==> config.mk <==
export PLATFORM = asap7
export DESIGN_NAME = comp_scheduler
export DESIGN_NICKNAME = d
export VERILOG_FILES = /design/src/rtl/comp_scheduler.sv
export SDC_FILE = /design/constraint.sdc
export NUM_CORES = 1
export LEC_CHECK = 0
export BUFFER_PORTS_ARGS = -buffer_cell BUFx2_ASAP7_75t_R
export CORE_MARGIN = 1
export CORE_UTILIZATION = 45
export CORNER = TC
export CTS_BUF_LIST = BUFx4_ASAP7_75t_R BUFx8_ASAP7_75t_R
export DETAILED_ROUTE_END_ITERATION = 6
export PLACE_DENSITY = 0.8
export SYNTH_ARGS = -nofsm -noshare
export SYNTH_HDL_FRONTEND = slang
export SYNTH_SLANG_ARGS = --single-unit
==> constraint.sdc <==
# times in ps, capacitances in fF
create_clock -name clk -period 1250 [get_ports clk]
set_clock_uncertainty 5 [all_clocks]
set_input_delay 125 -clock clk [delete_from_list [all_inputs] [get_ports clk]]
set_output_delay 125 -clock clk [all_outputs]
set_load 1 [all_outputs]
==> src/rtl/comp_scheduler.sv <==
// Round-robin scheduler sharing one sign-magnitude combine unit (meas - refw) among NCH requesters.
// Each grant is captured, combined, and then held as a result until the downstream accepts it.
module comp_scheduler #(
    parameter int DATA_W = 24,
    parameter int NCH    = 3
) (
    input  logic                  clk,
    input  logic                  rst,
    input  logic [NCH-1:0]        req,
    input  logic [NCH*DATA_W-1:0] meas,
    input  logic [NCH*DATA_W-1:0] refw,
    output logic [NCH-1:0]        ack,
    output logic                  out_valid,
    input  logic                  out_ready,
    output logic [DATA_W-1:0]     out_data,
    output logic [1:0]            out_ch,
    output logic                  out_sat
);
    localparam int GW = (NCH > 1) ? $clog2(NCH) : 1;
    localparam int MW = DATA_W - 1;

    typedef enum logic [1:0] {IDLE, CALC, OUT} state_t;
    state_t state, state_nx;

    logic [GW-1:0]     last_grant, grant, hi_idx, lo_idx;
    logic              hi_found, lo_found, grant_found;
    logic [DATA_W-1:0] sel_meas, sel_refw, cap_meas, cap_refw;
    logic              capture, load, accept;

    // Round robin: the lowest requesting channel above last_grant wins, otherwise wrap to the lowest one.
    always_comb begin
        hi_found = 1'b0;
        lo_found = 1'b0;
        hi_idx   = '0;
        lo_idx   = '0;
        sel_meas = '0;
        sel_refw = '0;
        for (int i = NCH - 1; i >= 0; i--) begin
            if (req[i]) begin
                if (GW'(i) > last_grant) begin
                    hi_found = 1'b1;
                    hi_idx   = GW'(i);
                end else begin
                    lo_found = 1'b1;
                    lo_idx   = GW'(i);
                end
            end
        end
        grant_found = hi_found | lo_found;
        grant       = hi_found ? hi_idx : lo_idx;
        for (int i = 0; i < NCH; i++) begin
            if (GW'(i) == grant) begin
                sel_meas = meas[i*DATA_W +: DATA_W];
                sel_refw = refw[i*DATA_W +: DATA_W];
            end
        end
    end

    logic          a_sign, b_sign, res_sign, res_sat;
    logic [MW-1:0] a_mag, b_mag, res_mag;
    logic [MW:0]   mag_sum;

    // The reference sign is flipped, so the unit computes meas + (-refw).
    always_comb begin
        a_sign   = cap_meas[DATA_W-1];
        a_mag    = cap_meas[MW-1:0];
        b_sign   = ~cap_refw[DATA_W-1];
        b_mag    = cap_refw[MW-1:0];
        mag_sum  = {1'b0, a_mag} + {1'b0, b_mag};
        res_sign = 1'b0;
        res_mag  = '0;
        res_sat  = 1'b0;
        if (a_sign == b_sign) begin
            res_sign = a_sign;
            if (mag_sum[MW]) begin
                res_mag = '1;
                res_sat = 1'b1;
            end else begin
                res_mag = mag_sum[MW-1:0];
            end
        end else if (a_mag >= b_mag) begin
            res_sign = a_sign;
            res_mag  = a_mag - b_mag;
        end else begin
            res_sign = b_sign;
            res_mag  = b_mag - a_mag;
        end
        if (res_mag == '0) res_sign = 1'b0;
    end

    always_ff @(posedge clk or posedge rst) begin
        if (rst) state <= IDLE;
        else     state <= state_nx;
    end

    always_comb begin
        state_nx = state;
        case (state)
            IDLE:    if (grant_found) state_nx = CALC;
            CALC:    state_nx = OUT;
            OUT:     if (out_ready) state_nx = IDLE;
            default: state_nx = IDLE;
        endcase
    end

    always_comb begin
        capture = (state == IDLE) && grant_found;
        load    = (state == CALC);
        accept  = (state == OUT) && out_ready;
    end

    always_ff @(posedge clk or posedge rst) begin
        if (rst) begin
            last_grant <= GW'(NCH - 1);
            cap_meas   <= '0;
            cap_refw   <= '0;
            ack        <= '0;
            out_valid  <= 1'b0;
            out_data   <= '0;
            out_ch     <= '0;
            out_sat    <= 1'b0;
        end else begin
            ack <= '0;
            if (capture) begin
                cap_meas   <= sel_meas;
                cap_refw   <= sel_refw;
                last_grant <= grant;
                ack        <= NCH'(1) << grant;
            end
            if (load) begin
                out_data  <= {res_sign, res_mag};
                out_ch    <= 2'(last_grant);
                out_sat   <= res_sat;
                out_valid <= 1'b1;
            end
            if (accept) out_valid <= 1'b0;
        end
    end
endmodule

==> results.rst, run 1 <==
.. list-table::
   :header-rows: 1

   * - Metric
     - Value
   * - M2 routed wirelength after detailed routing
     - around 1200 um
   * - Maximum buffer depth of the clock tree
     - 2
   * - TritonCTS clock tree
     - built
   * - Min-Delay Path Depth
     - 1
   * - Area added between synthesis and finish
     - 11.83%
   * - Critical Path Sink Type
     - register
   * - Number of cell rows
     - 63
   * - Fraction of final layout cells sized beyond drive strength 1
     - between 30 and 40%
   * - GR Overflow Total
     - 0
   * - Count of buffers from port buffering
     - 180
   * - Max Clock Freq
     - roughly 1600 MHz
   * - Flops & latches, synth
     - 83
   * - Post-CTS resize count
     - 0
   * - Cells after synthesis
     - roughly 1100
   * - Share of the synthesized area in the top cell type
     - 23.47%
   * - CP arrival
     - a little under 700 ps
   * - Routed wire length
     - 3164 um
   * - Effective utilization at floorplan
     - 45.75%
   * - Number of clock sinks
     - between 80 and 90
   * - Critical R2R Launch
     - cap_meas[5]
   * - TritonRoute pass-1 iters
     - 6
   * - CTS HTree Levels
     - 3
   * - Clock latency at the later pin of the worst-skew pair
     - between 60 and 70 ps
   * - Worst R2R End
     - out_data[23]
   * - Die area
     - ~370 um^2
   * - Most common cell in the synthesized netlist
     - AO21x1_ASAP7_75t_R
   * - Crit path required time
     - about 1300 ps
   * - Mapped cell area
     - 134.0 um^2
   * - Max Used Layer
     - M5
   * - Setup Buffers After CTS
     - 0
   * - Max Cap Viol
     - 0
   * - Result of the run
     - finished, final reports clean
   * - Clock buffers created by TritonCTS
     - 9
   * - M3 Wirelength
     - 1432 um
   * - Net count of the finished layout
     - roughly 1500
   * - Final routed wire length divided by cell count
     - roughly 2.2 um
   * - Standard cell core area
     - about 300 um^2
   * - Main flop type after synthesis
     - DFFASRHQNx1_ASAP7_75t_R
   * - Unrepaired setup endpoints after global routing
     - false
   * - Root cell of the clock tree
     - BUFx4_ASAP7_75t_R
   * - Setup Viol. Count Final
     - 0
   * - Class of the most critical hold timing path
     - reg -> reg
   * - Nature of the critical path startpoint
     - register
   * - Critical Path Fanout Max
     - 25
   * - Cell accounting for the most synthesized area
     - DFFASRHQNx1_ASAP7_75t_R
   * - CTS clock-pin slew for the worst setup and hold paths
     - 30 ps
   * - Worst path slowest cell
     - DFFASRHQNx1_ASAP7_75t_R
   * - Pin count of the biggest net entering global routing
     - between 50 and 60
   * - Detail Route M4 WL
     - approximately 450 um
   * - Worst Setup Slack, final
     - ~630 ps
   * - CTS Hold Bufs
     - 0
   * - Top cell types by occurrence after synthesis
     - AO21x1_ASAP7_75t_R, INVx1_ASAP7_75t_R, AND2x2_ASAP7_75t_R
   * - Delay of the slowest cell on the worst path
     - between 90 and 100 ps
   * - Chip height
     - between 15 and 20 um
   * - Horizontal die dimension
     - 19.26 um
   * - Fraction of the cycle the final worst path needs
     - 49.71%
   * - Weighted congestion at the end of routability-driven global placement
     - around 0.60
   * - Post-synthesis area per instance
     - 0.1172 um^2
   * - I/O pin count
     - between 150 and 200
   * - Number of unique standard cell types used by synthesis
     - 44
   * - Final critical delay including setup and external delays
     - just over 600 ps
   * - Worst max-slew margin expressed relative to the limit
     - a little over two fifths
   * - Via count
     - around 11000
   * - Hold worst-path end
     - out_data[2]
   * - Antenna viol nets, final
     - 0
   * - Via density per instance
     - 7.569
   * - Global-route wire length before repair
     - about 5000 um
   * - Worst slack at placement
     - 641.0 ps
   * - Sum Neg Setup Slack
     - 0 ps
   * - Hold WS
     - ~53 ps
   * - Number of diodes added for antenna fixing
     - 0
   * - Drt first-iter violations
     - about 270
   * - Area contributors post-synth
     - DFFASRHQNx1_ASAP7_75t_R, AO21x1_ASAP7_75t_R, AND2x2_ASAP7_75t_R, AND3x1_ASAP7_75t_R, NOR2x1_ASAP7_75t_R
   * - Overall routing resource usage
     - approximately a tenth
   * - Tightest Pin Transition
     - between 150 and 200 ps
   * - Count of synthesis-stage warnings from yosys
     - 1
   * - Final count of hold timing violations
     - 0
   * - Worst reg2reg setup slack
     - ~630 ps
   * - Async set-reset flop share out of synthesis
     - between 90% and 100%
   * - Launch point of the worst hold path
     - out_data[2]
   * - Sequential-to-total area share from yosys stat
     - 23.47%
   * - Post-DP HPWL
     - between 2000 and 3000 um
   * - Critical path class
     - reg -> reg
   * - R2R cell count
     - 12
   * - Via count of the first global-routing pass
     - roughly 10000
   * - Max Slew Vio Count
     - 0
   * - Sequence of cells on the critical path
     - XNOR2x1 > AND2x2 > AO32x1 > AO21x2 > AO221x2 > AO21x2 > AO21x1 > OR5x1 > OR5x1 > OR4x1 > OR4x1 > OA21x2
   * - DRC
     - 0
-- cell type report --
cell class	count	area [um^2]
clock buffer	10	1.021
timing repair buffer	186	13.65
fill	1535	143.1
clock inverter	6	0.8019
tie	83	3.630
multi-input combinational	876	91.23
inverter	101	4.447
sequential	83	31.46
tap	126	3.674
-- cells in the final DEF (no fill, tap or decap), drive strengths merged --
master,count
AND2,94
AND3,76
AND4,14
AO21,185
AO211,3
AO22,14
AO221,13
AO31,3
AO32,14
AOI21,12
AOI211,5
AOI22,7
AOI221,6
BUF,196
CKINVDC,1
DFFASRHQN,83
FA,3
INV,106
MAJ,31
NAND2,63
NAND3,4
NOR2,72
NOR3,8
OA21,49
OA211,34
OA22,8
OA221,3
OA222,1
OAI21,22
OAI22,2
OR2,49
OR3,20
OR4,9
OR5,8
TIEHI,83
XNOR2,29
XOR2,15
-- layer usage --
metal / track usage, % / vias up
M7: 0 / -
M6: 0 / 0
M5: 1.954 / 0
M4: 3.801 / 89
M3: 19.18 / 823
M2: 25.46 / 5938
M1: - / 4284
-- per-stage QoR --
stage               cell area, um^2  cells  utilization [%]
global route                  149.9   1471            51.16
finish                        149.9   1471            51.16
global placement              148.1   1455            50.54
floorplan                     137.6   1226                -
CTS                           149.9   1471            51.16
detailed placement            148.1   1455            50.54
-- registers in the layout, summed over array words and instances, names as in the netlist --
register / count
ack: 3
cap_refw: 24
out_ch: 2
state: 2
last_grant: 2
out_data: 24
out_valid: 1
cap_meas: 24
out_sat: 1
-- worst max path at each step --
stage                startpoint           end  slack (ps)  cells past startpoint
finish              cap_meas[5]  out_data[23]         629                     12
global route        cap_meas[5]  out_data[23]         615                     12
CTS                 cap_meas[5]  out_data[23]         633                     12
detailed placement  cap_meas[5]  out_data[23]         641                     12
global placement    cap_meas[5]  out_data[23]         649                     12
floorplan           cap_refw[1]  out_data[23]         717                     14
-- worst max-delay path: cells and delay by family (launching register included) --
family	cells	cell delay, ps
simple gates	5	220
compound gates	6	230
flops	1	94
xor+xnor	1	61
-- cells by family (layout without fill, tap and decap cells) --
logic type / Yosys count / after routing / synth area share (%)
compound gates: 381 / 381 / 30.87
xor+xnor: 44 / 44 / 5.319
fa+ha+maj: 34 / 34 / 3.491
buf+inv: 184 / 303 / 8.440
flops: 83 / 83 / 23.47
other cells: 1 / 83 / 0.03263
simple gates: 417 / 417 / 28.38
Power of run 1 is left out: the tool's default activity adds up to more than one toggle a clock period on the data nets, which glitch-free logic cannot reach.
==> inputs of run 2 (changes only) <==
==> constraint.sdc (replaced) <==
# times in ps, capacitances in fF
create_clock -name clk -period 648 [get_ports clk]
set_clock_uncertainty 5 [all_clocks]
set_input_delay 64.8 -clock clk [delete_from_list [all_inputs] [get_ports clk]]
set_output_delay 64.8 -clock clk [all_outputs]
set_load 1 [all_outputs]
==> run 2 against run 1 <==
  * Core utilization rose by 0.51 points
  * First-iteration DRC count rose by 15%
  * Worst hold slack got worse by 41 ps
==> results.rst, run 2 (synthesized netlist as in run 1, its figures left out) <==
.. list-table::
   :header-rows: 1

   * - Metric
     - Value
   * - Result of the run
     - finished, final reports clean
   * - TritonRoute pass-1 iters
     - 4
   * - Final routed wire length divided by cell count
     - 2.150 um
   * - Worst max-slew margin expressed relative to the limit
     - 45.89%
   * - Crit path required time
     - 707 ps
   * - CTS Hold Bufs
     - 0
   * - Critical Path Fanout Max
     - 25
   * - Effective utilization at floorplan
     - a little under half
   * - Post-CTS resize count
     - 0
   * - Pin count of the biggest net entering global routing
     - roughly 50
   * - Clock buffers created by TritonCTS
     - 9
   * - Sum Neg Setup Slack
     - 0 ps
   * - Routed wire length
     - 3191 um
   * - Commonest non-fill, non-tap cells in the layout
     - AO21x1_ASAP7_75t_R, BUFx2_ASAP7_75t_R, INVx1_ASAP7_75t_R
   * - Unrepaired setup endpoints after global routing
     - false
   * - CTS HTree Levels
     - 3
   * - Weighted congestion at the end of routability-driven global placement
     - 0.5877
   * - Fraction of the cycle the final worst path needs
     - about 91%
   * - Number of clock sinks
     - 83
   * - CP arrival
     - approximately 650 ps
   * - Root cell of the clock tree
     - BUFx4_ASAP7_75t_R
   * - Setup Buffers After CTS
     - 0
   * - Clock latency at the later pin of the worst-skew pair
     - between 60 and 70 ps
   * - Post-DP HPWL
     - about 2600 um
   * - Final critical delay including setup and external delays
     - 591.7 ps
   * - Global-route wire length before repair
     - 4929 um
   * - Maximum buffer depth of the clock tree
     - 2
   * - Via count of the first global-routing pass
     - just under 10000
   * - Antenna viol nets, final
     - 0
   * - Critical Path Sink Type
     - register
   * - Via density per instance
     - 7.520
   * - Max Cap Viol
     - 0
   * - Count of buffers from port buffering
     - 180
   * - Max Slew Vio Count
     - 0
   * - Horizontal die dimension
     - ~19 um
   * - Die area
     - 370.9 um^2
   * - DRC
     - 0
   * - GR Overflow Total
     - 0
   * - CTS clock-pin slew for the worst setup and hold paths
     - about 27 ps
   * - Net count of the finished layout
     - around 1500
   * - Hold WS
     - roughly 12 ps
   * - Delay of the slowest cell on the worst path
     - 98 ps
   * - Number of diodes added for antenna fixing
     - 0
   * - Leading cell type in the layout, fill and taps excluded
     - AO21x1_ASAP7_75t_R
   * - Via count
     - approximately 11000
   * - I/O pin count
     - 181
   * - Max Clock Freq
     - 1690 MHz
   * - Number of cell rows
     - 63
   * - Chip height
     - 19.26 um
   * - Fraction of final layout cells sized beyond drive strength 1
     - between 30% and 40%
   * - Critical path class
     - reg -> reg
   * - Final count of hold timing violations
     - 0
   * - Worst path slowest cell
     - DFFASRHQNx1_ASAP7_75t_R
   * - Drt first-iter violations
     - ~310
   * - Setup Viol. Count Final
     - 0
   * - TritonCTS clock tree
     - built
   * - Registers with the highest flip-flop counts
     - cap_meas (24), cap_refw (24), out_data (24)
   * - Tightest Pin Transition
     - 173.2 ps
   * - Nature of the critical path startpoint
     - register
   * - Class of the most critical hold timing path
     - in -> reg
   * - Overall routing resource usage
     - between 10% and 20%
   * - Area added between synthesis and finish
     - 12.95%
   * - Sequence of cells on the critical path
     - XNOR2x1 > AND2x4 > AND2x2 > AND2x2 > AO221x2 > AO21x2 > AO21x1 > OR5x1 > OR5x1 > OR4x1 > OR4x1 > OA21x2
   * - Standard cell core area
     - ~300 um^2
-- run 2: worst paths after layout --
kind | startpoint | end | slack, ps | cells past startpoint
max reg2reg | cap_meas[8] | out_data[23] | 56 | 12
min reg2reg | out_data[9] | out_data[9] | 52 | 1
max in group asynchronous | rst | last_grant[1] | 458 | 3
min in group asynchronous | rst | cap_meas[23] | 21 | 2
min | out_ready | state[1] | 12 | 3
max | cap_meas[8] | out_data[23] | 56 | 12
-- run 2: area by class of cell --
class	instances	area, um^2
timing repair buffer	200	15.05
sequential	83	31.46
multi-input combinational	876	91.23
tap	126	3.674
tie	83	3.630
inverter	101	4.447
clock buffer	9	0.9185
fill	1564	141.6
clock inverter	6	1.006
-- run 2: per-stage QoR --
step                      worst slack (ps)  instances  util [%]  instance area (um^2)
final                                56.28       1484     51.67                 151.4
after global routing                 44.25       1484     51.67                 151.4
after CTS                            61.61       1484     51.67                 151.4
after detailed placement             66.14       1469     51.02                 149.5
after global placement               74.09       1469     51.02                 149.5
after floorplan                      115.1       1226         -                 137.6
-- run 2: metal layers --
layer / routed length [um] / GRT usage, % / vias to the layer above
M7: 0 / 0 / -
M6: 0 / 0 / 0
M5: 91 / 2.389 / 0
M4: 459 / 3.652 / 97
M3: 1431 / 19.36 / 814
M2: 1208 / 25.07 / 5932
M1: - / - / 4316
-- run 2: critical path, delay by kind of cell (launching register included) --
kind / cells / cell delay [ps]
compound gates: 4 / 167
flops: 1 / 98
simple gates: 7 / 260
xor+xnor: 1 / 55
Power of run 2 is left out for the same reason.
==> inputs of run 3 (changes only) <==
--- a/config.mk
+++ b/config.mk
@@ -11,7 +11,7 @@
 export CORNER = TC
 export CTS_BUF_LIST = BUFx4_ASAP7_75t_R BUFx8_ASAP7_75t_R
 export DETAILED_ROUTE_END_ITERATION = 6
-export PLACE_DENSITY = 0.8
+export PLACE_DENSITY = 0.82
 export SYNTH_ARGS = -nofsm -noshare
 export SYNTH_HDL_FRONTEND = slang
 export SYNTH_SLANG_ARGS = --single-unit
==> constraint.sdc (replaced) <==
# times in ps, capacitances in fF
create_clock -name clk -period 519 [get_ports clk]
set_clock_uncertainty 5 [all_clocks]
set_input_delay 51.9 -clock clk [delete_from_list [all_inputs] [get_ports clk]]
set_output_delay 51.9 -clock clk [all_outputs]
set_load 1 [all_outputs]
==> run 3 against run 2 <==
  * Fmax rose by 13%
  * Flip-flop and latch count did not move
  * The flow now finishes with violations (negative setup slack)
  * Register-to-register slack got worse by 63 ps
  * Sequential share of layout area fell by 1.3 points
  * Critical path depth rose by 3
  * First-iteration DRC count fell by 8.3%
  * Count of clock-buffer cells in the layout did not move
  * Core utilization rose by 3.4 points
  * Non-clock buffer count rose by 98
  * Highest routed layer is now M6
  * Worst hold slack got worse by 3.8 ps
==> results.rst, run 3 (synthesized netlist as in run 1, its figures left out) <==
.. list-table::
   :header-rows: 1

   * - Metric
     - Value
   * - Result of the run
     - complete, but fails checks
   * - Via count of the first global-routing pass
     - roughly 11000
   * - Drt first-iter violations
     - between 200 and 300
   * - Area occupied by registers
     - 31.46 um^2
   * - Final routed wire length divided by cell count
     - ~2.2 um
   * - Critical Path Fanout Max
     - 5
   * - Antenna viol nets, final
     - 0
   * - Crit path required time
     - approximately 560 ps
   * - DRC
     - 0
   * - Registers with the highest flip-flop counts
     - cap_meas (24), cap_refw (24), out_data (24)
   * - Unrepaired setup endpoints after global routing
     - true
   * - Horizontal die dimension
     - between 15 and 20 um
   * - Multi-input gate area
     - slightly above 90 um^2
   * - Worst Setup Slack, final
     - -6.649 ps
   * - Chip height
     - ~19 um
   * - I/O pin count
     - approximately 180
   * - Max Clock Freq
     - about 1900 MHz
   * - Leading cell type in the layout, fill and taps excluded
     - AO21x1_ASAP7_75t_R
   * - Post-DP HPWL
     - around 2900 um
   * - Via count
     - approximately 12000
   * - Number of clock sinks
     - 83
   * - Fraction of final layout cells sized beyond drive strength 1
     - between 40% and 50%
   * - Final count of hold timing violations
     - 0
   * - GR Overflow Total
     - 0
   * - Root cell of the clock tree
     - BUFx4_ASAP7_75t_R
   * - Commonest non-fill, non-tap cells in the layout
     - AO21x1_ASAP7_75t_R, BUFx2_ASAP7_75t_R, BUFx3_ASAP7_75t_R
   * - Number of cell rows
     - 63
   * - CTS HTree Levels
     - 3
   * - Overall routing resource usage
     - around 11%
   * - Count of buffers from port buffering
     - 180
   * - Worst slack at placement
     - -0.5875 ps
   * - Fillers
     - between 1500 and 2000
   * - Critical path class
     - reg -> reg
   * - Clock buffers created by TritonCTS
     - 9
   * - Setup Viol. Count Final
     - 1
   * - Class of the most critical hold timing path
     - in -> async
   * - Clock latency at the later pin of the worst-skew pair
     - around 70 ps
   * - Via density per instance
     - approximately 7.5
   * - Tightest Pin Transition
     - about 200 ps
   * - Max Cap Viol
     - 0
   * - Max Slew Vio Count
     - 0
   * - Final critical delay including setup and external delays
     - between 500 and 600 ps
   * - Violations in the final reports
     - negative setup slack
   * - Effective utilization at floorplan
     - between 40% and 50%
   * - Critical Path Sink Type
     - register
   * - Fraction of the cycle the final worst path needs
     - 101.3%
   * - Number of diodes added for antenna fixing
     - 0
   * - Maximum buffer depth of the clock tree
     - 2
   * - TritonRoute pass-1 iters
     - 7
   * - Pin count of the biggest net entering global routing
     - between 50 and 60
   * - Global-route wire length before repair
     - roughly 5400 um
   * - Routed wire length
     - 3487 um
   * - Standard cell core area
     - 293.0 um^2
   * - Worst max-slew margin expressed relative to the limit
     - 37.70%
   * - TritonCTS clock tree
     - built
   * - CP arrival
     - 571 ps
   * - Die area
     - 370.9 um^2
   * - Nature of the critical path startpoint
     - register
   * - Net count of the finished layout
     - around 1600
   * - Weighted congestion at the end of routability-driven global placement
     - 0.6514
   * - Area added between synthesis and finish
     - 20.31%
   * - CTS clock-pin slew for the worst setup and hold paths
     - 31 ps
-- run 3: path summary, 6_finish.rpt --
kind                       cells after the start  slack (ps)         from           end
max                                           15          -7  cap_refw[0]  out_data[23]
min                                            2           9          rst       out_sat
min reg2reg                                    1          52  out_data[9]   out_data[9]
max in group asynchronous                      3         374          rst   cap_refw[3]
min in group clk                               4          12    out_ready      state[1]
max reg2reg                                   15          -7  cap_refw[0]  out_data[23]
-- run 3: timing repair --
item                       4_1_cts  5_1_grt
setup endpoints to repair        1        1
gates resized for setup          2        0
cloned                           1        0
setup buffers                    9        4
pin swaps                       12        5
hold buffers                     1        0
hold endpoints to repair         1        0
-- run 3: routing by layer --
layer / wire [um] / GRT usage (%) / vias to the layer above
M1: - / - / 4515
M2: 1209 / 26.96 / 6274
M3: 1605 / 21.55 / 1011
M4: 587 / 4.687 / 105
M5: 83 / 2.010 / 4
M6: 1 / 0 / 0
M7: 0 / 0 / -
-- run 3: area by class of cell --
class,count,area share [%]
clock buffers,9,0.5696
clock inverters,7,1.112
inverters,101,2.766
multi-input cells,877,56.69
flip-flops and latches,83,19.51
well taps,126,2.278
tie cells,83,2.251
repair buffers,298,14.82
-- run 3: critical path: stages (launching register included) --
cell	delay (ps)
DFFASRHQNx1_ASAP7_75t_R	80
INVx1_ASAP7_75t_R	23
NAND2x1_ASAP7_75t_R	18
FAx1_ASAP7_75t_R	42
INVx1_ASAP7_75t_R	16
AO221x1_ASAP7_75t_R	39
AO32x1_ASAP7_75t_R	31
AO221x1_ASAP7_75t_R	40
AO21x1_ASAP7_75t_R	35
AO21x1_ASAP7_75t_R	30
AND3x1_ASAP7_75t_R	20
OR3x1_ASAP7_75t_R	28
AO32x1_ASAP7_75t_R	38
NAND2x1_ASAP7_75t_R	16
OR5x1_ASAP7_75t_R	24
OA21x2_ASAP7_75t_R	21
-- run 3: per-stage QoR --
step | area, um^2 | std cells | utilization [%] | setup TNS (ps) | hold slack, ps
after floorplan | 137.8 | 1226 | - | -1.742 | 50.18
after global placement | 157.1 | 1553 | 53.63 | 0 | 53.24
after detailed placement | 157.1 | 1553 | 53.63 | -0.5875 | 53.87
after CTS | 160.9 | 1580 | 54.92 | 0 | 10.30
after global routing | 161.3 | 1584 | 55.04 | -12.03 | 7.279
final | 161.3 | 1584 | 55.04 | -6.649 | 8.581
Power of run 3 is left out for the same reason.
